This run uses the IHP SG13G2 PDK with a modified .lib file. The gates' delay, capacitance and power values were changed, so the results differ from those of the original IHP SG13G2. The other PDK files (.lef, .gds, wire RC) are unchanged.

`config.mk`:
```
export PLATFORM = ihp-sg13g2
export DESIGN_NAME = fact_host_flat
export DESIGN_NICKNAME = d
export VERILOG_FILES = /design/src/rtl/fact_host_if.sv /design/src/rtl/fact_host.sv /design/src/flat_wrapper.sv
export SDC_FILE = /design/constraint.sdc
export NUM_CORES = 1
export LEC_CHECK = 0
export ABC_AREA = 1
export BUFFER_PORTS_ARGS = -buffer_cell sg13g2_buf_2
export CORE_ASPECT_RATIO = 1.2
export CORE_MARGIN = 22
export CORE_UTILIZATION = 45
export CTS_CLUSTER_SIZE = 8
export DETAILED_ROUTE_END_ITERATION = 10
export LIB_FILES = /design/modified/sg13g2_stdcell_typ_1p20V_25C.lib
export PLACE_DENSITY = 0.81
export SLEW_MARGIN = 20
export SYNTH_ARGS = -nofsm -noshare
export SYNTH_HDL_FRONTEND = slang
export SYNTH_SLANG_ARGS = --single-unit
```
`constraint.sdc`:
```
create_clock -name clk -period 1.1 [get_ports clk]
set_clock_uncertainty 0.2 [all_clocks]
set_input_delay 0.33 -clock clk [delete_from_list [all_inputs] [get_ports clk]]
set_output_delay 0.33 -clock clk [all_outputs]
set_load 0.05 [all_outputs]
```
`src/rtl/fact_host_if.sv`:
```
// Peripheral register bus between fact_host (master) and the factorial peripheral (slave).
interface fact_host_if;
  logic        we;
  logic [1:0]  a;
  logic [3:0]  wd;
  logic [31:0] rd;

  modport master (output we, output a, output wd, input rd);
  modport slave  (input we, input a, input wd, output rd);
endinterface

```
`src/rtl/fact_host.sv`:
```
// Bus initiator for the factorial peripheral: write n, pulse go, poll done, read result.
// Optional poll timeout compiled in with `define FACT_HOST_TIMEOUT_EN.
module fact_host #(
  parameter int unsigned GO_SETTLE = 2,
  parameter int unsigned POLL_MAX  = 1024
) (
  input  logic        clk,
  input  logic        rst,
  input  logic        start,
  input  logic [3:0]  n_in,
  fact_host_if.master bus,
  output logic        busy,
  output logic        done,
  output logic [31:0] result,
  output logic        err
);

  if (GO_SETTLE < 1 || GO_SETTLE > 15) begin : g_bad_settle
    $error("fact_host: GO_SETTLE out of range 1..15");
  end
  if (POLL_MAX < 2 || POLL_MAX > 65535) begin : g_bad_poll
    $error("fact_host: POLL_MAX out of range 2..65535");
  end

  typedef enum logic [2:0] {
    IDLE,
    WR_N,
    WR_GO,
    WR_GO_CLR,
    SETTLE,
    POLL,
    READ,
    DONE
  } state_t;

  localparam logic [3:0] SETTLE_LAST = 4'(GO_SETTLE - 1);

  state_t     state, state_nxt;
  logic [3:0] n_q;
  logic [3:0] settle_cnt;
  logic       timeout_hit;
  logic       accept;

  assign accept = (state == IDLE) && start;

`ifdef FACT_HOST_TIMEOUT_EN
  localparam logic [15:0] POLL_LAST = 16'(POLL_MAX - 1);

  logic [15:0] poll_cnt;

  // Held at zero outside POLL, so it is already clear on every entry.
  always_ff @(posedge clk) begin
    if (rst) begin
      poll_cnt <= '0;
    end else if (state != POLL) begin
      poll_cnt <= '0;
    end else if (!bus.rd[0]) begin
      poll_cnt <= poll_cnt + 16'd1;
    end
  end

  assign timeout_hit = (state == POLL) && !bus.rd[0] && (poll_cnt == POLL_LAST);

  always_ff @(posedge clk) begin
    if (rst) begin
      err <= 1'b0;
    end else if (accept) begin
      err <= 1'b0;
    end else if (timeout_hit) begin
      err <= 1'b1;
    end
  end
`else
  assign timeout_hit = 1'b0;
  assign err         = 1'b0;
`endif

  always_ff @(posedge clk) begin
    if (rst) begin
      state <= IDLE;
    end else begin
      state <= state_nxt;
    end
  end

  always_comb begin
    state_nxt = state;
    bus.we    = 1'b0;
    bus.a     = 2'b00;
    bus.wd    = 4'h0;
    unique case (state)
      IDLE: begin
        if (start) state_nxt = WR_N;
      end
      WR_N: begin
        bus.we    = 1'b1;
        bus.a     = 2'b00;
        bus.wd    = n_q;
        state_nxt = WR_GO;
      end
      WR_GO: begin
        bus.we    = 1'b1;
        bus.a     = 2'b01;
        bus.wd    = 4'b0001;
        state_nxt = WR_GO_CLR;
      end
      WR_GO_CLR: begin
        bus.we    = 1'b1;
        bus.a     = 2'b01;
        bus.wd    = 4'b0000;
        state_nxt = SETTLE;
      end
      SETTLE: begin
        // rd is deliberately not looked at: the done flag may still be stale here.
        bus.a = 2'b10;
        if (settle_cnt == 4'd0) state_nxt = POLL;
      end
      POLL: begin
        bus.a = 2'b10;
        if (bus.rd[0]) begin
          state_nxt = READ;
        end else if (timeout_hit) begin
          state_nxt = DONE;
        end
      end
      READ: begin
        bus.a     = 2'b11;
        state_nxt = DONE;
      end
      DONE: begin
        state_nxt = IDLE;
      end
      default: begin
        state_nxt = IDLE;
      end
    endcase
  end

  always_ff @(posedge clk) begin
    if (rst) begin
      n_q        <= '0;
      settle_cnt <= '0;
      result     <= '0;
    end else begin
      if (accept) n_q <= n_in;
      if (state == WR_GO_CLR) begin
        settle_cnt <= SETTLE_LAST;
      end else if (state == SETTLE && settle_cnt != 4'd0) begin
        settle_cnt <= settle_cnt - 4'd1;
      end
      if (state == READ) result <= bus.rd;
    end
  end

  assign busy = (state != IDLE);
  assign done = (state == DONE);

endmodule
```
`src/flat_wrapper.sv`:
```
// flat-port wrapper written by rule: the top's interface ports become plain ports
module fact_host_flat 
#(
  parameter int unsigned GO_SETTLE = 2,
  parameter int unsigned POLL_MAX  = 1024
)
  (clk, rst, start, n_in, busy, done, result, err, bus_we, bus_a, bus_wd, bus_rd);
  fact_host_if bus_i ();
  input  logic clk;
  input  logic rst;
  input  logic start;
  input  logic [3:0] n_in;
  output logic busy;
  output logic done;
  output logic [31:0] result;
  output logic err;
  output wire logic [$bits(bus_i.we)-1:0] bus_we;
  output wire logic [$bits(bus_i.a)-1:0] bus_a;
  output wire logic [$bits(bus_i.wd)-1:0] bus_wd;
  input wire logic [$bits(bus_i.rd)-1:0] bus_rd;
  assign bus_we = bus_i.we;
  assign bus_a = bus_i.a;
  assign bus_wd = bus_i.wd;
  assign bus_i.rd = bus_rd;
  fact_host #(.GO_SETTLE(GO_SETTLE), .POLL_MAX(POLL_MAX)) u_core (.clk(clk), .rst(rst), .start(start), .n_in(n_in), .bus(bus_i), .busy(busy), .done(done), .result(result), .err(err));
endmodule
```
`ihp-sg13g2_excerpts/config.mk`:
```
# Excerpt of ihp-sg13g2/config.mk
# A value set with ?= is a default, which the design's own settings replace.
export DONT_USE_CELLS += \
sg13g2_lgcp_1 \
sg13g2_sighold \
sg13g2_slgcp_1 \
sg13g2_dfrbp_2
export IO_PLACER_V ?= Metal2
export IO_PLACER_H ?= Metal3
export MIN_ROUTING_LAYER    ?= Metal2
export MAX_ROUTING_LAYER    ?= Metal5
```
`ihp-sg13g2_excerpts/tech.lef`:
```
# Excerpt of ihp-sg13g2/lef/sg13g2_tech.lef
LAYER Metal1
  TYPE ROUTING ;
  DIRECTION HORIZONTAL ;
  PITCH 0.42 ;
  WIDTH 0.16 ;
END Metal1
LAYER Metal2
  TYPE ROUTING ;
  DIRECTION VERTICAL ;
  PITCH 0.48 ;
  WIDTH 0.20 ;
END Metal2
LAYER Metal3
  TYPE ROUTING ;
  DIRECTION HORIZONTAL ;
  PITCH 0.42 ;
  WIDTH 0.20 ;
END Metal3
LAYER Metal4
  TYPE ROUTING ;
  DIRECTION VERTICAL ;
  PITCH 0.48 ;
  WIDTH 0.20 ;
END Metal4
LAYER Metal5
  TYPE ROUTING ;
  DIRECTION HORIZONTAL ;
  PITCH 0.42 ;
  WIDTH 0.20 ;
END Metal5
# Excerpt of ihp-sg13g2/lef/sg13g2_stdcell.lef
SITE CoreSite
  CLASS CORE ;
  SIZE 0.48 BY 3.78 ;
END CoreSite
```
`ihp-sg13g2_excerpts/setRC.tcl`:
```
# Excerpt of ihp-sg13g2/setRC.tcl
# kohm/um and pF/um, for estimates until the routed wires are extracted.
set_layer_rc -layer Metal2 -resistance 2.53519E-03 -capacitance 1.69121E-04
set_layer_rc -layer Metal3 -resistance 1.54329E-03 -capacitance 1.82832E-04
set_layer_rc -layer Metal4 -resistance 6.31424E-04 -capacitance 1.66454E-04
set_layer_rc -layer Metal5 -resistance 6.84051E-04 -capacitance 8.57431E-05
set_wire_rc -signal -resistance 2.07259E-03 -capacitance 1.73072E-04
set_wire_rc -clock -resistance 2.48603E-03 -capacitance 1.44812E-04
```
`ihp-sg13g2_excerpts/modified/cells.lib`:
```
/* modified .lib: these are not the original PDK's values */
/* An excerpt, not the whole library; the values are the modified ones that the flow read. It holds,
   for a selection of cell families, the type with the most instances after synthesis of the first
   run. Some cells of the worst setup path after synthesis of the first run are included. Delay
   tables are given for some arcs of that path, cut to the rows and columns near its slews and
   loads. Further tables are examples, with their first few index points only. Everything else is
   left out. */
/* /design/modified/sg13g2_stdcell_typ_1p20V_25C.lib (modified) */
library (sg13g2_stdcell_typ_1p20V_25C) {
  delay_model : table_lookup;
  capacitive_load_unit (1,pf);
  leakage_power_unit : "1pW";
  time_unit : "1ns";
  voltage_unit : "1V";
  input_threshold_pct_fall : 50;
  input_threshold_pct_rise : 50;
  nom_voltage : 1.2;
  output_threshold_pct_fall : 50;
  output_threshold_pct_rise : 50;
  slew_lower_threshold_pct_fall : 20;
  slew_lower_threshold_pct_rise : 20;
  slew_upper_threshold_pct_fall : 80;
  slew_upper_threshold_pct_rise : 80;
  power_lut_template (POWER_7x7ds1) {
    variable_1 : input_transition_time;
    variable_2 : total_output_net_capacitance;
  }
  lu_table_template (TIMING_DELAY_7x7ds1) {
    variable_1 : input_net_transition;
    variable_2 : total_output_net_capacitance;
  }
  power_lut_template (passive_POWER_7x1ds1) {
    variable_1 : input_transition_time;
  }
  cell (sg13g2_a21oi_1) {
    area : 9.072;
    cell_leakage_power : 73.2653;
    pin (Y) {
      direction : "output";
      function : "!((A1*A2)+B1)";
      max_capacitance : 0.3;
      timing () {
        related_pin : "A1";
        timing_sense : negative_unate;
        timing_type : combinational;
        cell_rise (TIMING_DELAY_7x7ds1) {
          index_1 ("0.0186, 0.0966");
          index_2 ("0.001, 0.0234, 0.039");
          values ( \
            "0.059576, 0.226953, 0.341295", \
            "0.0922627, 0.268176, 0.383056" \
          );
        }
      }
      internal_power () {
        related_pin : "B1";
        rise_power (POWER_7x7ds1) {
          index_1 ("0.0186, 0.0966");
          index_2 ("0.001, 0.0234, 0.039");
          values ( \
            "0.00235911, 0.00282981, 0.00278639", \
            "0.00229658, 0.00256801, 0.00261854" \
          );
        }
      }
    }
    pin (A1) {
      direction : "input";
      capacitance : 0.002381;
    }
    pin (A2) {
      direction : "input";
      capacitance : 0.0024091;
    }
    pin (B1) {
      direction : "input";
      capacitance : 0.00227385;
    }
  }
  cell (sg13g2_buf_8) {
    area : 23.5872;
    cell_leakage_power : 755.032;
    pin (X) {
      direction : "output";
      function : "A";
      max_capacitance : 2.4;
      timing () {
        related_pin : "A";
        timing_sense : positive_unate;
        timing_type : combinational;
        cell_rise (TIMING_DELAY_7x7ds1) {
          index_1 ("0.0186, 0.0966");
          index_2 ("0.001, 0.1872, 0.312");
          values ( \
            "0.0608987, 0.140295, 0.18811", \
            "0.10211, 0.182788, 0.23044" \
          );
        }
      }
    }
    pin (A) {
      direction : "input";
      capacitance : 0.00668131;
    }
  }
  cell (sg13g2_dfrbpq_1) {
    area : 48.9888;
    cell_leakage_power : 408.413;
    pin (Q) {
      direction : "output";
      function : "IQ";
      max_capacitance : 0.3;
      timing () {
        related_pin : "CLK";
        timing_sense : non_unate;
        timing_type : rising_edge;
        cell_fall (TIMING_DELAY_7x7ds1) {
          index_1 ("0.0186, 0.0966, 0.174");
          index_2 ("0.0234, 0.039");
          values ( \
            "0.198662, 0.231544", \
            "0.23451, 0.267523", \
            "0.258502, 0.291478" \
          );
        }
      }
    }
    pin (CLK) {
      direction : "input";
      capacitance : 0.00276968;
      internal_power () {
        rise_power (passive_POWER_7x1ds1) {
          index_1 ("0.0186, 0.0966");
          values ( \
            "0.0156865, 0.0151379" \
          );
        }
      }
    }
    pin (D) {
      direction : "input";
      capacitance : 0.00141962;
    }
    pin (RESET_B) {
      direction : "input";
      capacitance : 0.00508666;
    }
    ff (IQ,IQN) {
      clear : "RESET_B'";
      clocked_on : "CLK";
      next_state : "D";
    }
  }
  cell (sg13g2_inv_1) {
    area : 5.4432;
    cell_leakage_power : 47.8824;
    pin (Y) {
      direction : "output";
      function : "!(A)";
      max_capacitance : 0.3;
    }
    pin (A) {
      direction : "input";
      capacitance : 0.0030395;
    }
  }
  cell (sg13g2_inv_2) {
    area : 7.2576;
    pin (Y) {
      direction : "output";
      function : "!(A)";
      max_capacitance : 0.6;
      timing () {
        related_pin : "A";
        timing_sense : negative_unate;
        timing_type : combinational;
        cell_rise (TIMING_DELAY_7x7ds1) {
          index_1 ("0.0186, 0.0966, 0.174");
          index_2 ("0.001, 0.0468, 0.078");
          values ( \
            "0.0175242, 0.0826161, 0.124998", \
            "0.0329902, 0.124182, 0.168263", \
            "0.0405, 0.156903, 0.206274" \
          );
        }
      }
    }
    pin (A) {
      direction : "input";
      capacitance : 0.00601537;
    }
  }
  cell (sg13g2_nand2_1) {
    area : 7.2576;
    cell_leakage_power : 40.6228;
    pin (Y) {
      direction : "output";
      function : "!(A*B)";
      max_capacitance : 0.3;
    }
    pin (A) {
      direction : "input";
      capacitance : 0.00227988;
    }
    pin (B) {
      direction : "input";
      capacitance : 0.00235271;
    }
  }
  cell (sg13g2_nand3_1) {
    area : 9.072;
    pin (Y) {
      direction : "output";
      function : "!(A*B*C)";
      max_capacitance : 0.3;
      timing () {
        related_pin : "B";
        timing_sense : negative_unate;
        timing_type : combinational;
        cell_fall (TIMING_DELAY_7x7ds1) {
          index_1 ("0.0186, 0.0966, 0.174");
          index_2 ("0.001, 0.0234");
          values ( \
            "0.0639778, 0.226372", \
            "0.0951611, 0.267678", \
            "0.115724, 0.305533" \
          );
        }
      }
    }
    pin (A) {
      direction : "input";
      capacitance : 0.00227502;
    }
    pin (B) {
      direction : "input";
      capacitance : 0.0023775;
    }
    pin (C) {
      direction : "input";
      capacitance : 0.00235354;
    }
  }
  cell (sg13g2_nor2_1) {
    area : 7.2576;
    cell_leakage_power : 57.2172;
    pin (Y) {
      direction : "output";
      function : "!(A+B)";
      max_capacitance : 0.3;
      timing () {
        related_pin : "A";
        timing_sense : negative_unate;
        timing_type : combinational;
        cell_rise (TIMING_DELAY_7x7ds1) {
          index_1 ("0.0186, 0.0966, 0.174");
          index_2 ("0.001, 0.0234, 0.039");
          values ( \
            "0.0486596, 0.200584, 0.304727", \
            "0.0761083, 0.236686, 0.34118", \
            "0.0910229, 0.268187, 0.374014" \
          );
        }
      }
    }
    pin (A) {
      direction : "input";
      capacitance : 0.00352719;
    }
    pin (B) {
      direction : "input";
      capacitance : 0.00338611;
    }
  }
  cell (sg13g2_o21ai_1) {
    area : 9.072;
    cell_leakage_power : 116.509;
    pin (Y) {
      direction : "output";
      function : "!((A1+A2)*B1)";
      max_capacitance : 0.3;
      timing () {
        related_pin : "A2";
        timing_sense : negative_unate;
        timing_type : combinational;
        cell_rise (TIMING_DELAY_7x7ds1) {
          index_1 ("0.0186, 0.0966, 0.174");
          index_2 ("0.039, 0.0648");
          values ( \
            "0.401433, 0.621374", \
            "0.446048, 0.666135", \
            "0.489747, 0.709883" \
          );
        }
      }
      internal_power () {
        related_pin : "B1";
        rise_power (POWER_7x7ds1) {
          index_1 ("0.0186, 0.0966");
          index_2 ("0.001, 0.0234");
          values ( \
            "0.00276182, 0.00359934", \
            "0.00251171, 0.00321443" \
          );
        }
      }
    }
    pin (A1) {
      direction : "input";
      capacitance : 0.00259609;
    }
    pin (A2) {
      direction : "input";
      capacitance : 0.00257226;
    }
    pin (B1) {
      direction : "input";
      capacitance : 0.00247142;
    }
  }
  cell (sg13g2_tiehi) {
    area : 7.2576;
    cell_leakage_power : 42.3883;
    pin (L_HI) {
      direction : "output";
      function : "1";
    }
  }
  cell (sg13g2_xnor2_1) {
    area : 14.5152;
    cell_leakage_power : 169.447;
    pin (Y) {
      direction : "output";
      function : "!(A^B)";
      max_capacitance : 0.3;
      timing () {
        related_pin : "A";
        timing_sense : non_unate;
        timing_type : combinational;
        cell_rise (TIMING_DELAY_7x7ds1) {
          index_1 ("0.0186, 0.0966, 0.174");
          index_2 ("0.001, 0.0234");
          values ( \
            "0.0527642, 0.180823", \
            "0.0794797, 0.212026", \
            "0.0960758, 0.238976" \
          );
        }
      }
    }
    pin (A) {
      direction : "input";
      capacitance : 0.00455365;
    }
    pin (B) {
      direction : "input";
      capacitance : 0.00412153;
    }
  }
}
```
(results with the modified .lib)
---- Word level (Yosys, flattened, before mapping) ----
Index checks and enable logic that the tools add are counted.
operators by class
  $add $sub $neg .......................... 1
  equality and inequality tests ........... 10
  mux-type cells .......................... 9
  reductions and logical operators ........ 12
operators by type and width
  kind                                                                      count
  3-bit one-hot mux with 8 select lines                                     1
  3-bit == test (second input constant)                                     4
  3-bit 2-to-1 mux                                                          3
  4-bit one-hot mux with 2 select lines                                     1
  3-bit by 2-bit == test with 1-bit output (second input constant)          2
  2-bit one-hot mux with 3 select lines                                     1
  2-bit OR reduction                                                        3
  4-bit zero test                                                           1
  2-bit inequality test (second input constant)                             2
  4-bit nonzero test                                                        1
  4-bit by 1-bit subtractor with 4-bit output (second input constant)       1
  3-bit by 1-bit == test with 1-bit output (second input constant)          1
  3-bit zero test                                                           1
  1-bit 2-to-1 mux                                                          3
  3-bit AND reduction                                                       1
  3-bit nonzero test                                                        1
  3-bit OR reduction                                                        1
  1-bit logical AND                                                         2
  2-bit by 1-bit inequality test with 1-bit output (second input constant)  1
  2-bit nonzero test                                                        1
word-level totals
  register bits ........................... 43
  input port bits ......................... 39
  logic and storage cells ................. 37

---- Logic depth before layout (Yosys ltp) ----
Gate-level depths: netlist of the first run.
  word-level depth ........................ 4
  depth in mapped cells ................... 7

---- Worst setup path after synthesis of the first run ----
No wires, ideal clock.
  path type ............................... register -> output
  start point ............................. reg u_core.state[2]
  end point ............................... out bus_wd[0]
  data arrival time ....................... 992 ps
  required time ........................... 570 ps
  setup slack ............................. -422 ps
  cell stages (with the launch flop) ...... 4
  buffers on the path ..................... 0
  cell sequence ........................... dfrbpq_1 -> inv_2 -> nand3_1 -> o21ai_1
between the ends
  word-level cells in the longest chain between the ends .. 2
  elaborated cells on any way between the ends .. 3
  those cells by class .................... eq/ne: 2; mux: 1
RTL lines
  what                                                                                                  RTL line            text
  from (decl)                                                                                           fact_host.sv:38     state_t state, state_nxt;
  from (signal assigned)                                                                                fact_host.sv:82     state <= state_nxt;
  3-bit by 2-bit == test with 1-bit output or 3-bit by 1-bit == test with 1-bit output (tied branches)  fact_host.sv:91     unique case (state)
  4-bit one-hot mux with 2 select lines *                                                               fact_host.sv:91
  to (decl)                                                                                             flat_wrapper.sv:19  output wire logic [$bits(bus_i.wd)-1:0] bus_wd;
Every way passes the cells marked *; elsewhere a longest branch is shown, timed or not.

---- Worst setup path after layout of the first run ----
  start point ............................. reg u_core.state[1]
  end point ............................... out done
between the ends
  word-level cells in the longest chain between the ends .. 1
RTL lines
  what           RTL line            text
  3-bit == test  fact_host.sv:156    assign done = (state == DONE);
  to (decl)      flat_wrapper.sv:14  output logic done;
Every way passes these cells.

---- Cells and area after synthesis of the first run, for the excerpt's cell types ----
cells by type
  cell type                      count  area of all instances (sq um)
  a21oi_1                        44     399.2
  dfrbpq_1                       43     2106.5
  inv_1                          43     234.1
  o21ai_1                        37     335.7
  nor2_1                         11     79.8
  nand2_1                        9      65.3
  buf_8                          4      94.3
  nand3_1                        4      36.3
  inv_2                          3      21.8
  xnor2_1                        2      29.0
  tiehi                          1      7.3
  types not in the excerpt (10)  21     257.6
  total                          222    3666.9

---- Cell delays on the worst setup path before layout of the first run ----
No wires, ideal clock.
launch
  path type ............................... register -> output
  clock arrival at the launching flip-flop .. 0.0000 ns
arcs
  cell type  arc       edges         input slew (ns)  load (pF)  arc delay (ns)
  dfrbpq_1   CLK -> Q  rise -> fall  0.0000           0.0269     0.1975
  inv_2      A -> Y    fall -> rise  0.0847           0.0174     0.0618
  nand3_1    B -> Y    rise -> fall  0.0522           0.0123     0.1618
  o21ai_1    A2 -> Y   fall -> rise  0.1523           0.0500     0.5713
at the end point
  data arrival time ....................... 0.9924 ns
  required time ........................... 0.5700 ns
  setup slack ............................. -0.4224 ns

(results with the modified .lib)
==> results summary, run 1 <==
The run finished, with violations left. The checks that failed: negative setup slack. For this block, the routed nets add up to approximately 10 mm of wire. The sum of Metal4 wire segment lengths after detailed routing came out at 252 um. The number of diodes added for antenna fixing is 0. The number of placed instances, taps included, is 370. The max-slew headroom at the worst pin is 0.934.

Buffers inserted to repair hold after CTS numbered 0. The area of the mapped netlist came out at 0.00367 mm^2. Summed over all instances, the cell type with the most area after synthesis is sg13g2_dfrbpq_1. The worst supply voltage drop on vdd came out at 0.0141 V. The worst setup path is launched from a register. The largest incremental delay on the critical path came out at 200 ps. In this run the worst path has a maximum fanout of 5.

Traced cell by cell, the critical path runs through buf_1 > buf_8 > nand2_2 > nor2_2 > buf_8. The floorplan step defined a die boundary enclosing around 0.018 mm^2. The clock sink count is 43. The core box area came out at a little under 0.008 mm^2. Counting distinct cell types in the post-synthesis netlist gives 21.

For this block, the via count after detailed routing is 1968. Of the post-synthesis cell area, the dominant cell type holds 0.574. The shortest clock period the worst path allows after layout is 1420 ps. The post-detailed-route wirelength per cell is 24.8 um. The die outline height is 143 um. The max-slew violation total from the final report is 0.

The tapcell count came out at 0. Once detail routing completed, the nets flagged for antenna violations numbered 0. The number of buffers on the longest clock path came out at 2. The power per standard cell area came out at ~750 mW/mm^2.

The maximum achievable frequency is 0.705 GHz. Setup violations remaining at the end of the flow were counted as 51. The most frequently used cell type in the post-synthesis netlist is sg13g2_a21oi_1. The most numerous cell type found on the critical path is sg13g2_buf_8. The slowest stage of the critical path belongs to the cell sg13g2_dfrbpq_2.

The hold violation count in the final report is 0. The data arrival time of the worst path is 890 ps. The number of max-fanout violations in the final report is 0.

Ranked by total cell area, the synthesized netlist is headed by sg13g2_dfrbpq_1, sg13g2_a21oi_1, sg13g2_o21ai_1, sg13g2_inv_1, sg13g2_buf_8. The initial antenna violation count is 0. The data required time at the worst endpoint came out at between 500 and 600 ps. For this run, the total global-route usage over all layers was measured as 0.0695. The multi-input combinational cells in the finished layout cover a total of 0.00116 mm^2. Setup repair after global routing could not meet its margin everywhere. At the pin with the least slew margin, the transition time is 165 ps. Max-cap violations in this run came to 0. The DRC violation total after the first TritonRoute iteration is ~110. The minimum setup slack among reg-to-reg paths came out at -170 ps.

The net count reported at finish is 431. The mean number of vias per cell is about 5.0. The most instantiated flip-flop cell in the synthesis netlist is sg13g2_dfrbpq_1.

The tightest min-delay check is of the register to register type. The post-route Metal2 wirelength is 5.99 mm. In the synthesized netlist, the number of instances is 222. The largest net degree at the start of global routing is 9. For this run, the register share of the synthesized area comes to 0.574.

Global routing finished with a remaining overflow of 0. The Metal3 layer wire length in the routed design is 3.59 mm. The share of the cycle needed by the critical path after routing is 1.29.

Input and output buffers added on the ports amount to between 70 and 80. The level count of the clock H-tree is 3. For this run, the number of Yosys warnings is 1. In this run the horizontal extent of the chip is 126 um. The endpoint kind of the worst setup timing path is an output pin. The total clock buffers created by CTS came out at 9. The critical path is of the register to output pin type. The clock latency on the worst-skew pair is 230 ps. Fill cells in the final layout number 316. The weighted congestion at the end of routability-driven global placement is between 0.5 and 0.6. The growth of design area from synthesis to finish is 64.3%. The static power due to leakage came out at 148 nW. A synthesized cell averages 16.5 um^2. Clock tree synthesis selected as its root buffer the cell sg13g2_buf_4.

In the final layout, flip-flops and latches occupy 0.00216 mm^2. In the final layout, the share of cells above drive strength 1 is 0.463. For this run, the detailed router's first-pass iteration total came to 5.

After synthesis the netlist holds a flip-flop and latch count of 43. Clock-pin slew was measured on the worst setup and hold paths at 50 ps. Setup slack on the critical path of the routed design comes to -319 ps. Ranked by instance count, the synthesized netlist is headed by sg13g2_a21oi_1, sg13g2_dfrbpq_1, sg13g2_inv_1, sg13g2_o21ai_1, sg13g2_nor2_1. The count of placed standard cells in the final layout, fillers left out came out at 397. The post-detailed-route DRC marker count came out at 0.

The first-pass GRT wire length came out at about 14 mm. The effective utilization at floorplan is 0.473. The worst setup slack before clock tree synthesis came out at -111 ps. The HPWL after detailed placement is 6.44 mm. The number of global-route vias before repair is 1945. The site row count is 25. Total power for the finished layout comes to 0.00449 W. The number of placed I/O pins came out at between 80 and 90. The clock tree from TritonCTS is built.
## final cells by class
cell class | instances | share of cell area
clock buffer | 16 | 0.0361
inverter | 46 | 0.0443
multi-input combinational | 118 | 0.193
sequential | 43 | 0.359
tie | 44 | 0.0530
timing repair buffer | 130 | 0.314
## cells by family after synthesis
logic type             synth area share
XOR/XNOR                        0.00792
AO/OA/AOI/OAI                     0.200
other                           0.00396
AND/OR/NAND/NOR                  0.0831
buffers and inverters             0.130
flip-flops                        0.574
## state kept, by name (all words and copies together), names as in the netlist
register / cells
u_core.state: 3
u_core.settle_cnt: 4
u_core.result: 32
u_core.n_q: 4
## placed cells by master, fill, tap and decap left out, types with 4 or more instances in the layout
cell / instances
sg13g2_nor3_2: 4
sg13g2_nand2_1: 8
sg13g2_buf_8: 52
sg13g2_nor2_1: 4
sg13g2_nand3_1: 4
sg13g2_tiehi: 43
sg13g2_nand2_2: 4
sg13g2_dfrbpq_2: 32
sg13g2_nor2_2: 9
sg13g2_inv_1: 39
sg13g2_a21oi_2: 9
sg13g2_buf_4: 15
sg13g2_buf_2: 52
sg13g2_buf_1: 27
sg13g2_o21ai_1: 37
sg13g2_inv_2: 6
sg13g2_dfrbpq_1: 11
sg13g2_a21oi_1: 35
## power by group
part	internal (W)	switching (W)
clock	0.000590	0.000369
sequential	0.00306	0.0000123
combinational	0.000235	0.000221
## worst max-delay path: cells and delay by family (launching register included)
kind | cells | cell delay, ps
DFF | 1 | 200
and+or+nand+nor | 2 | 160
buffers and inverters | 3 | 300
## routing by layer
| layer | GRT usage | share of wire | up-vias |
|---|---|---|---|
| Metal1 | - | - | 1046 |
| Metal2 | 0.193 | 0.61 | 881 |
| Metal3 | 0.0980 | 0.37 | 41 |
| Metal4 | 0 | 0.026 | 0 |
| Metal5 | 0 | 0 | - |
## stage by stage
| step | utilization | area [um^2] | TNS (ps) | hold slack [ps] |
|---|---|---|---|---|
| 6_report | 0.777 | 6020 | -5930 | 98.2 |
| 5_1_grt | 0.777 | 6020 | -10050 | 111 |
| 4_1_cts | 0.754 | 5850 | -4230 | 88.8 |
| 3_5_place_dp | 0.618 | 4790 | -2370 | 73.2 |
| 3_3_place_gp | 0.618 | 4790 | -1290 | 72.0 |
| 2_1_floorplan | - | 3980 | -1880 | 61.3 |
## what timing repair did
item	CTS	global route
setup endpoints to repair	80	82
pin swaps	13	12
setup buffers	7	6
resized for setup	119	46
## worst paths after layout
check / startpoint / to / cells after the start
worst max-delay path: u_core.state[1] / done / 5
worst max register to register: u_core.state[1] / u_core.n_q[3] / 8
worst min register to register: u_core.settle_cnt[3] / u_core.settle_cnt[3] / 2
worst min-delay path: u_core.settle_cnt[3] / u_core.settle_cnt[3] / 2
No activity file was read; power rests on OpenSTA's default activity.
==> run 2: changes to the inputs <==
- ABC_AREA: 1 -> unset
- CORE_UTILIZATION: 45 -> 46
(results with the modified .lib)
==> results summary, run 2 <==
The site row count came out at 26. The number of distinct library cell variants in the gate-level netlist after synthesis is 29. The transition time at the pin with the least slew margin came out at 141 ps. The number of failing setup endpoints in the final timing report came out at 50. The number of clock buffers added by TritonCTS is 9. The finished layout cell area came out at 0.00613 mm^2. The static power due to leakage is 166 nW.

The share of the cycle needed by the critical path after routing is 1.34. The number of placed I/O pins is 81. The clock slew seen by the registers of the worst setup and hold paths came out at 50 ps. The number of diodes added for antenna fixing is 0. The path class of the tightest hold or removal check is register to register. The power per standard cell area is 716 mW/mm^2. IR analysis of the VDD net gives a maximum drop of between 0.006 and 0.007 V. The maximum achievable frequency came out at 0.681 GHz. The flip-flop and latch area came out at 0.00214 mm^2. The max-slew violation total from the final report came to 0. Of the total synthesized cell area, the portion taken by AND, OR, NAND and NOR gates is 0.189. The largest incremental delay on the critical path is 180 ps. Summing every instance area after synthesis gives ~0.004 mm^2. The initial antenna violation count came out at 0. The count of hold-fix buffers inserted at cts is 0. In the synthesized netlist the dominant register cell turns out to be sg13g2_dfrbpq_1.

The number of routed nets with antenna violations came out at 0. The effective utilization at floorplan is 0.474. The minimum setup slack among reg-to-reg paths came out at -170 ps. Routability-driven placement finished with a final weighted congestion of 0.536. The floorplan die area is 0.0185 mm^2. In this run the worst setup path begins at u_core.state[0]. In the synthesized netlist, the cells that appear most often are sg13g2_dfrbpq_1, sg13g2_mux2_1, sg13g2_and2_1, sg13g2_nor2b_1, sg13g2_nor2_1. The DRC violation total after the first TritonRoute iteration came out at ~120. Setup repair after global routing could not meet its margin everywhere. The number of max-fanout violations in the final report is 0.

The largest net degree at the start of global routing is 9. The number of global-route vias before repair is 1839. Detailed placement ended at an HPWL of 6.56 mm. The post-detailed-route DRC marker count is 0.

Measured along the x axis, the die boundary spans about 130 um. The tapcell count is 0. The run finished, with violations left. The routed design has 9.38 mm of wire.

Counting flops per register, the top entry is u_core.result. The core box area is 0.00821 mm^2. The average size of a mapped cell is 20.7 um^2. The clock passes through at most 2 buffers.

The clock latency on the worst-skew pair is approximately 240 ps. The die is between 100 and 150 um tall. The number of flip-flops under the largest register name is 32.

CTS saw 43 sinks. In the layout the commonest cells are sg13g2_buf_2, sg13g2_buf_8, sg13g2_tiehi, sg13g2_mux2_1, sg13g2_and2_1. The synthesized design spends more area on one cell type than any other, namely sg13g2_dfrbpq_1. For this run, the number of Yosys warnings is 1. The endpoint kind of the worst setup timing path is an output pin. The critical path's slowest cell is sg13g2_dfrbpq_2. The number of cell instances on the worst register-to-register path is 5.

The hold violation count in the final report is 0. The sum of Metal4 wire segment lengths after detailed routing is 209 um. The checks that failed: negative setup slack. The fraction of synthesized area in multiplexers is 0.173. The startpoint of the worst hold path is u_core.settle_cnt[3].

The global router's overall resource usage is 0.0632. The post-detailed-route wirelength per cell came out at 26.2 um. The library cell used most frequently in the layout, excluding fill and tap cells, is sg13g2_buf_2.

The worst setup path is launched from a register. The hold-critical path endpoint is u_core.settle_cnt[3]. Of the total synthesized cell area, the portion taken by XOR and XNOR cells is 0. The number of instances on the worst hold path came out at 2. The most frequently used cell type in the post-synthesis netlist is sg13g2_dfrbpq_1. The level count of the clock H-tree came out at 3. The data required time at the worst endpoint came out at 570 ps. The worst setup slack before clock tree synthesis is -173 ps. The total number of vias is 1778.

The number of I/O port buffers is 79. In this run the critical register-to-register path is launched from u_core.state[1]. The worst register-to-register path ends at u_core.n_q[0].

The iteration count of the initial detailed-routing pass is 4. Of the synthesized area, sequential elements account for 0.542. The total congestion overflow after global routing is 0. The worst-path maximum fanout came out at 3.

Counting I/O delays and the setup requirement, the final critical path takes 1470 ps. From synthesis to final layout, the design area changed by 57.5%. The CTS root buffer is sg13g2_buf_4.

The total area of multi-input combinational cells came out at 0.00154 mm^2. The ratio of cells with drive above 1 in the final layout is 0.430. The final worst slack is -369 ps. TritonCTS built the clock tree. The synthesized instance count came out at between 150 and 200.

The share of the synthesized area in the top cell type came out at 0.542. The worst pin sits at a relative slew slack of 0.944. Counting stages on the worst path, the most repeated cell is sg13g2_and2_2.

The post-detailed-placement cell area is 0.00505 mm^2. The Metal3 layer wire length in the routed design came out at 3.50 mm. The worst setup path is of the register to output pin kind. After synthesis, the largest family of logic cells by area is simple AND/OR/NAND/NOR gates. Using the TritonRoute via totals, the vias-per-cell ratio works out to 4.97. The fraction of the mapped netlist area in compound gates is 0.0247. In the final routing, the length of wire on Metal2 measures ~5.7 mm. The net count reported at finish is ~390.

The total of fill cells in the finished design came out at approximately 340. The reported max-cap violation count came out at 0. The signal on the critical path passes through nor2b_2 > and2_2 > and2_2 > buf_8. The data arrival time of the worst path came out at 940 ps. The largest registers in the layout are u_core.result x32, u_core.n_q x4, u_core.settle_cnt x4.

The register bit total from synthesis is 43. The first global-routing pass estimated 12.7 mm of wire. After synthesis, the cell types taking the most area are sg13g2_dfrbpq_1, sg13g2_mux2_1, sg13g2_and2_1, sg13g2_nor2b_1, sg13g2_buf_16.
-- run 2: where the power goes --
group / switching, W / internal, W
Clock: 0.000361 / 0.000565
Combinational: 0.000180 / 0.000222
Sequential: 0.0000115 / 0.00305
Total: 0.000553 / 0.00384
-- run 2: per-stage QoR --
stage          hold slack (ps)  instances  TNS, ps  power [W]   util
2_1_floorplan             59.2        230     -801    0.00332      -
3_3_place_gp              83.2        339    -3900    0.00341  0.615
3_5_place_dp              85.1        339    -4140    0.00342  0.615
4_1_cts                   98.4        357    -6100    0.00437  0.718
5_1_grt                    122        358   -10100    0.00448  0.746
6_report                  92.8        358    -6440    0.00439  0.746
-- run 2: layout make-up --
class | instances | share of cell area
tie cells | 44 | 0.0521
inverters | 5 | 0.00474
clock buffers | 14 | 0.0332
repair buffers | 128 | 0.308
multi-input cells | 124 | 0.252
flip-flops and latches | 43 | 0.350
-- run 2: worst max path at each step --
stage / endpoint / slack (ps) / cells after the start
after global routing: bus_wd[1] / -440 / 4
final: bus_wd[3] / -370 / 4
after detailed placement: bus_wd[1] / -170 / 4
after CTS: bus_wd[1] / -400 / 4
after global placement: bus_wd[3] / -150 / 4
after floorplan: bus_wd[1] / -160 / 4
-- run 2: logic make-up (layout without fill, tap and decap cells) --
group | Yosys count | after routing
compound gates | 10 | 10
buf+inv | 19 | 147
mux | 37 | 37
simple gates | 77 | 77
other cells | 2 | 44
flops | 43 | 43
-- run 2: critical path: cells and delay by family (launching register included) --
family | cells | cell delay, ps
flip-flops | 1 | 180
buffers and inverters | 1 | 100
AND/OR/NAND/NOR | 3 | 420
-- run 2: timing repair --
item,4_1_cts,5_1_grt
setup endpoints to repair,77,81
resized for setup,89,39
pin swaps,16,9
setup buffers,4,1
cloned,0,0
-- run 2: metal layers --
layer   up-vias  part of all wire  GRT usage
Metal1      950                 -          -
Metal2      793              0.60      0.173
Metal3       35              0.37     0.0889
Metal4        0             0.022          0
Metal5        -                 0          0
==> run 3: changes to the inputs <==
- GPL_TIMING_DRIVEN: unset -> 0
(results with the modified .lib)
==> results summary, run 3 (synthesis results as in run 2) <==
The effective utilization at floorplan came out at 0.474. The data arrival time of the worst path is between 1000 and 1500 ps. The number of instances on the worst hold path is 2. The core box area came out at 0.00821 mm^2. The final worst slack came out at -551 ps. The hold-critical path endpoint is u_core.settle_cnt[3]. The clock passes through at most 2 buffers. The critical path class is register to output pin. The largest registers in the layout are u_core.result x32, u_core.n_q x4, u_core.settle_cnt x4.

The number of global-route vias before repair is between 1500 and 2000. Max-cap violations in this run came to 0. The cell repeated most along the worst path is sg13g2_buf_16.

The worst supply voltage drop on vdd came out at 0.0121 V. The number of failing setup endpoints in the final timing report came out at 52. The worst setup path is captured at an output pin. The tree is rooted in a sg13g2_buf_4.

The worst path in the final design needs a cycle of 1650 ps, including I/O delays and setup. Entering global routing, the biggest net connects 9 pins. The ratio of cells with drive above 1 in the final layout is 0.463. In this run the worst hold path is classified as register to register. The transition time at the pin with the least slew margin came out at 187 ps. The number of routed nets with antenna violations is 0.

The DRC violation total after the first TritonRoute iteration is 112. The growth of design area from synthesis to finish is 66.8%. The power per standard cell area is 694 mW/mm^2.

Setup repair after global routing could not meet its margin everywhere. The clock tree from TritonCTS is built. The count of buffering cells on the critical path with inverters included is 5. The hold violation count in the final report is 0. The total clock buffers created by CTS is 9. Broken down by cell family, the worst path's largest delay share belongs to buffers and inverters.

On the worst path, the slowest cell contributes a delay of 190 ps. The critical path's slowest cell is sg13g2_dfrbpq_2. In this run the critical register-to-register path is captured at u_core.result[18]. The max-slew headroom at the worst pin came out at 0.925.

During I/O placement, the number of pins put on the boundary was 81. The max-slew violation total from the final report came out at 0. The startpoint identified for the worst register-to-register timing path is u_core.state[1]. The number of I/O port buffers came out at 79.

The total congestion overflow after global routing is 0. Across all hold checks on the routed design, the worst slack comes to ~110 ps. The post-route Metal2 wirelength came out at just under 6 mm. The iteration count of the initial detailed-routing pass is 4. The register name with the most flops is u_core.result. The tapcell count came out at 0.

The clock net in this run drives a total of 43 sinks. The die outline height is 145 um. In the layout the commonest cells are sg13g2_buf_8, sg13g2_buf_2, sg13g2_tiehi, sg13g2_mux2_1, sg13g2_and2_1. STA classifies the critical path startpoint as a register. For the worst setup path, the data required time is 570 ps. The floorplan die area came out at 0.0185 mm^2. The total power of the final layout is 0.00450 W. The HPWL after detailed placement came out at 6.43 mm. The worst-path maximum fanout came out at 7. The number of flip-flops under the largest register name is 32. The minimum setup slack among reg-to-reg paths came out at -360 ps. The post-detailed-route DRC marker count came out at 0. The net count reported at finish came out at 392. The number of diodes added for antenna fixing came out at 0. The number of max-fanout violations in the final report is 0. The final reports fail on negative setup slack. The Metal3 layer wire length in the routed design is 3.59 mm.

In this run the horizontal extent of the chip is 128 um. The clock slew seen by the registers of the worst setup and hold paths is 50 ps. The library cell used most frequently in the layout, excluding fill and tap cells, is sg13g2_buf_8. Row generation in the floorplan step produced 26 rows. The number of cell instances on the worst register-to-register path is 9.

The count of hold-fix buffers inserted at cts came out at 0. The clock latency on the worst-skew pair came out at 240 ps. The run finished, with violations left. The level count of the clock H-tree came out at 3.

After detailed routing, the average wire length per cell comes to 26.7 um. The total number of vias came out at around 1800. The static power due to leakage is 168 nW. The weighted congestion at the end of routability-driven global placement came out at 0.534. The signal on the critical path passes through buf_16 > buf_16 > buf_1 > buf_16 > nor2b_2 > a21oi_2 > nor2_2 > buf_8. The startpoint identified for the worst hold timing path is u_core.settle_cnt[3]. The initial antenna violation count is 0. The first global-routing pass estimated 12.9 mm of wire. Of the available clock period, the critical path in the final layout requires 1.50. The total wire length is 9.51 mm. The mean number of vias per cell is approximately 5.0. The maximum achievable frequency is 0.606 GHz. After detailed routing, the Metal4 layer carries 88 um of wire. Across every metal layer, demand over resource in global routing totals 0.0648.
## run 3: cell types whose count changed in the layout (fill, tap and decap cells not counted), sizes merged
cell,change
buf,-2
## run 3: through the flow
step           area (um^2)  setup WS, ps   util  cells  TNS [ps]
2_1_floorplan         4220          -161      -    230      -801
3_3_place_gp          4940          -261  0.602    309     -6450
3_5_place_dp          5020          -501  0.612    320    -15380
4_1_cts               5980          -542  0.728    348    -13410
5_1_grt               6490          -610  0.790    356    -18620
6_report              6490          -551  0.790    356    -15880
## run 3: area by class of cell
cell class	count	area, um^2
Timing Repair Buffer	114	2000
Inverter	5	29.0
Buffer	12	238
Clock buffer	14	203
Fill cell	279	1720
Tie cell	44	319
Sequential cell	43	2160
Multi-Input combinational cell	124	1540
## run 3: worst max path at each step
stage	startpoint	end	slack [ps]	cells past startpoint
2_1_floorplan	u_core.state[0]	bus_wd[1]	-160	4
3_3_place_gp	u_core.state[0]	bus_wd[1]	-260	5
3_5_place_dp	u_core.state[0]	bus_wd[3]	-500	6
4_1_cts	u_core.state[0]	bus_wd[3]	-540	6
5_1_grt	u_core.state[0]	bus_wd[0]	-610	8
6_report	u_core.state[0]	bus_wd[0]	-550	8
## run 3: worst register-to-register path, stage by stage (launching register included)
cell             delay (ps)
sg13g2_dfrbpq_2         200
sg13g2_buf_8             80
sg13g2_buf_8             70
sg13g2_nand3b_1         130
sg13g2_buf_8            140
sg13g2_buf_16            80
sg13g2_buf_16            80
sg13g2_buf_16            80
sg13g2_mux2_1           150
sg13g2_and2_1           120
## run 3: report_power, final
group / internal (W) / switching [W]
registers: 0.00305 / 0.0000136
logic: 0.000325 / 0.000196
clock network: 0.000564 / 0.000349
## run 3: what timing repair did
action                     in CTS  in global routing
setup buffers                  15                 11
hold endpoints to repair        0                  0
gates resized for setup        97                 65
pin swaps                       9                 13
setup endpoints to repair      77                 82
## run 3: layer usage
layer   track usage  share of wire  vias to the layer above
Metal5            0              0                        -
Metal4            0         0.0093                        0
Metal3       0.0860           0.38                       22
Metal2        0.184           0.61                      821
Metal1            -              -                      948
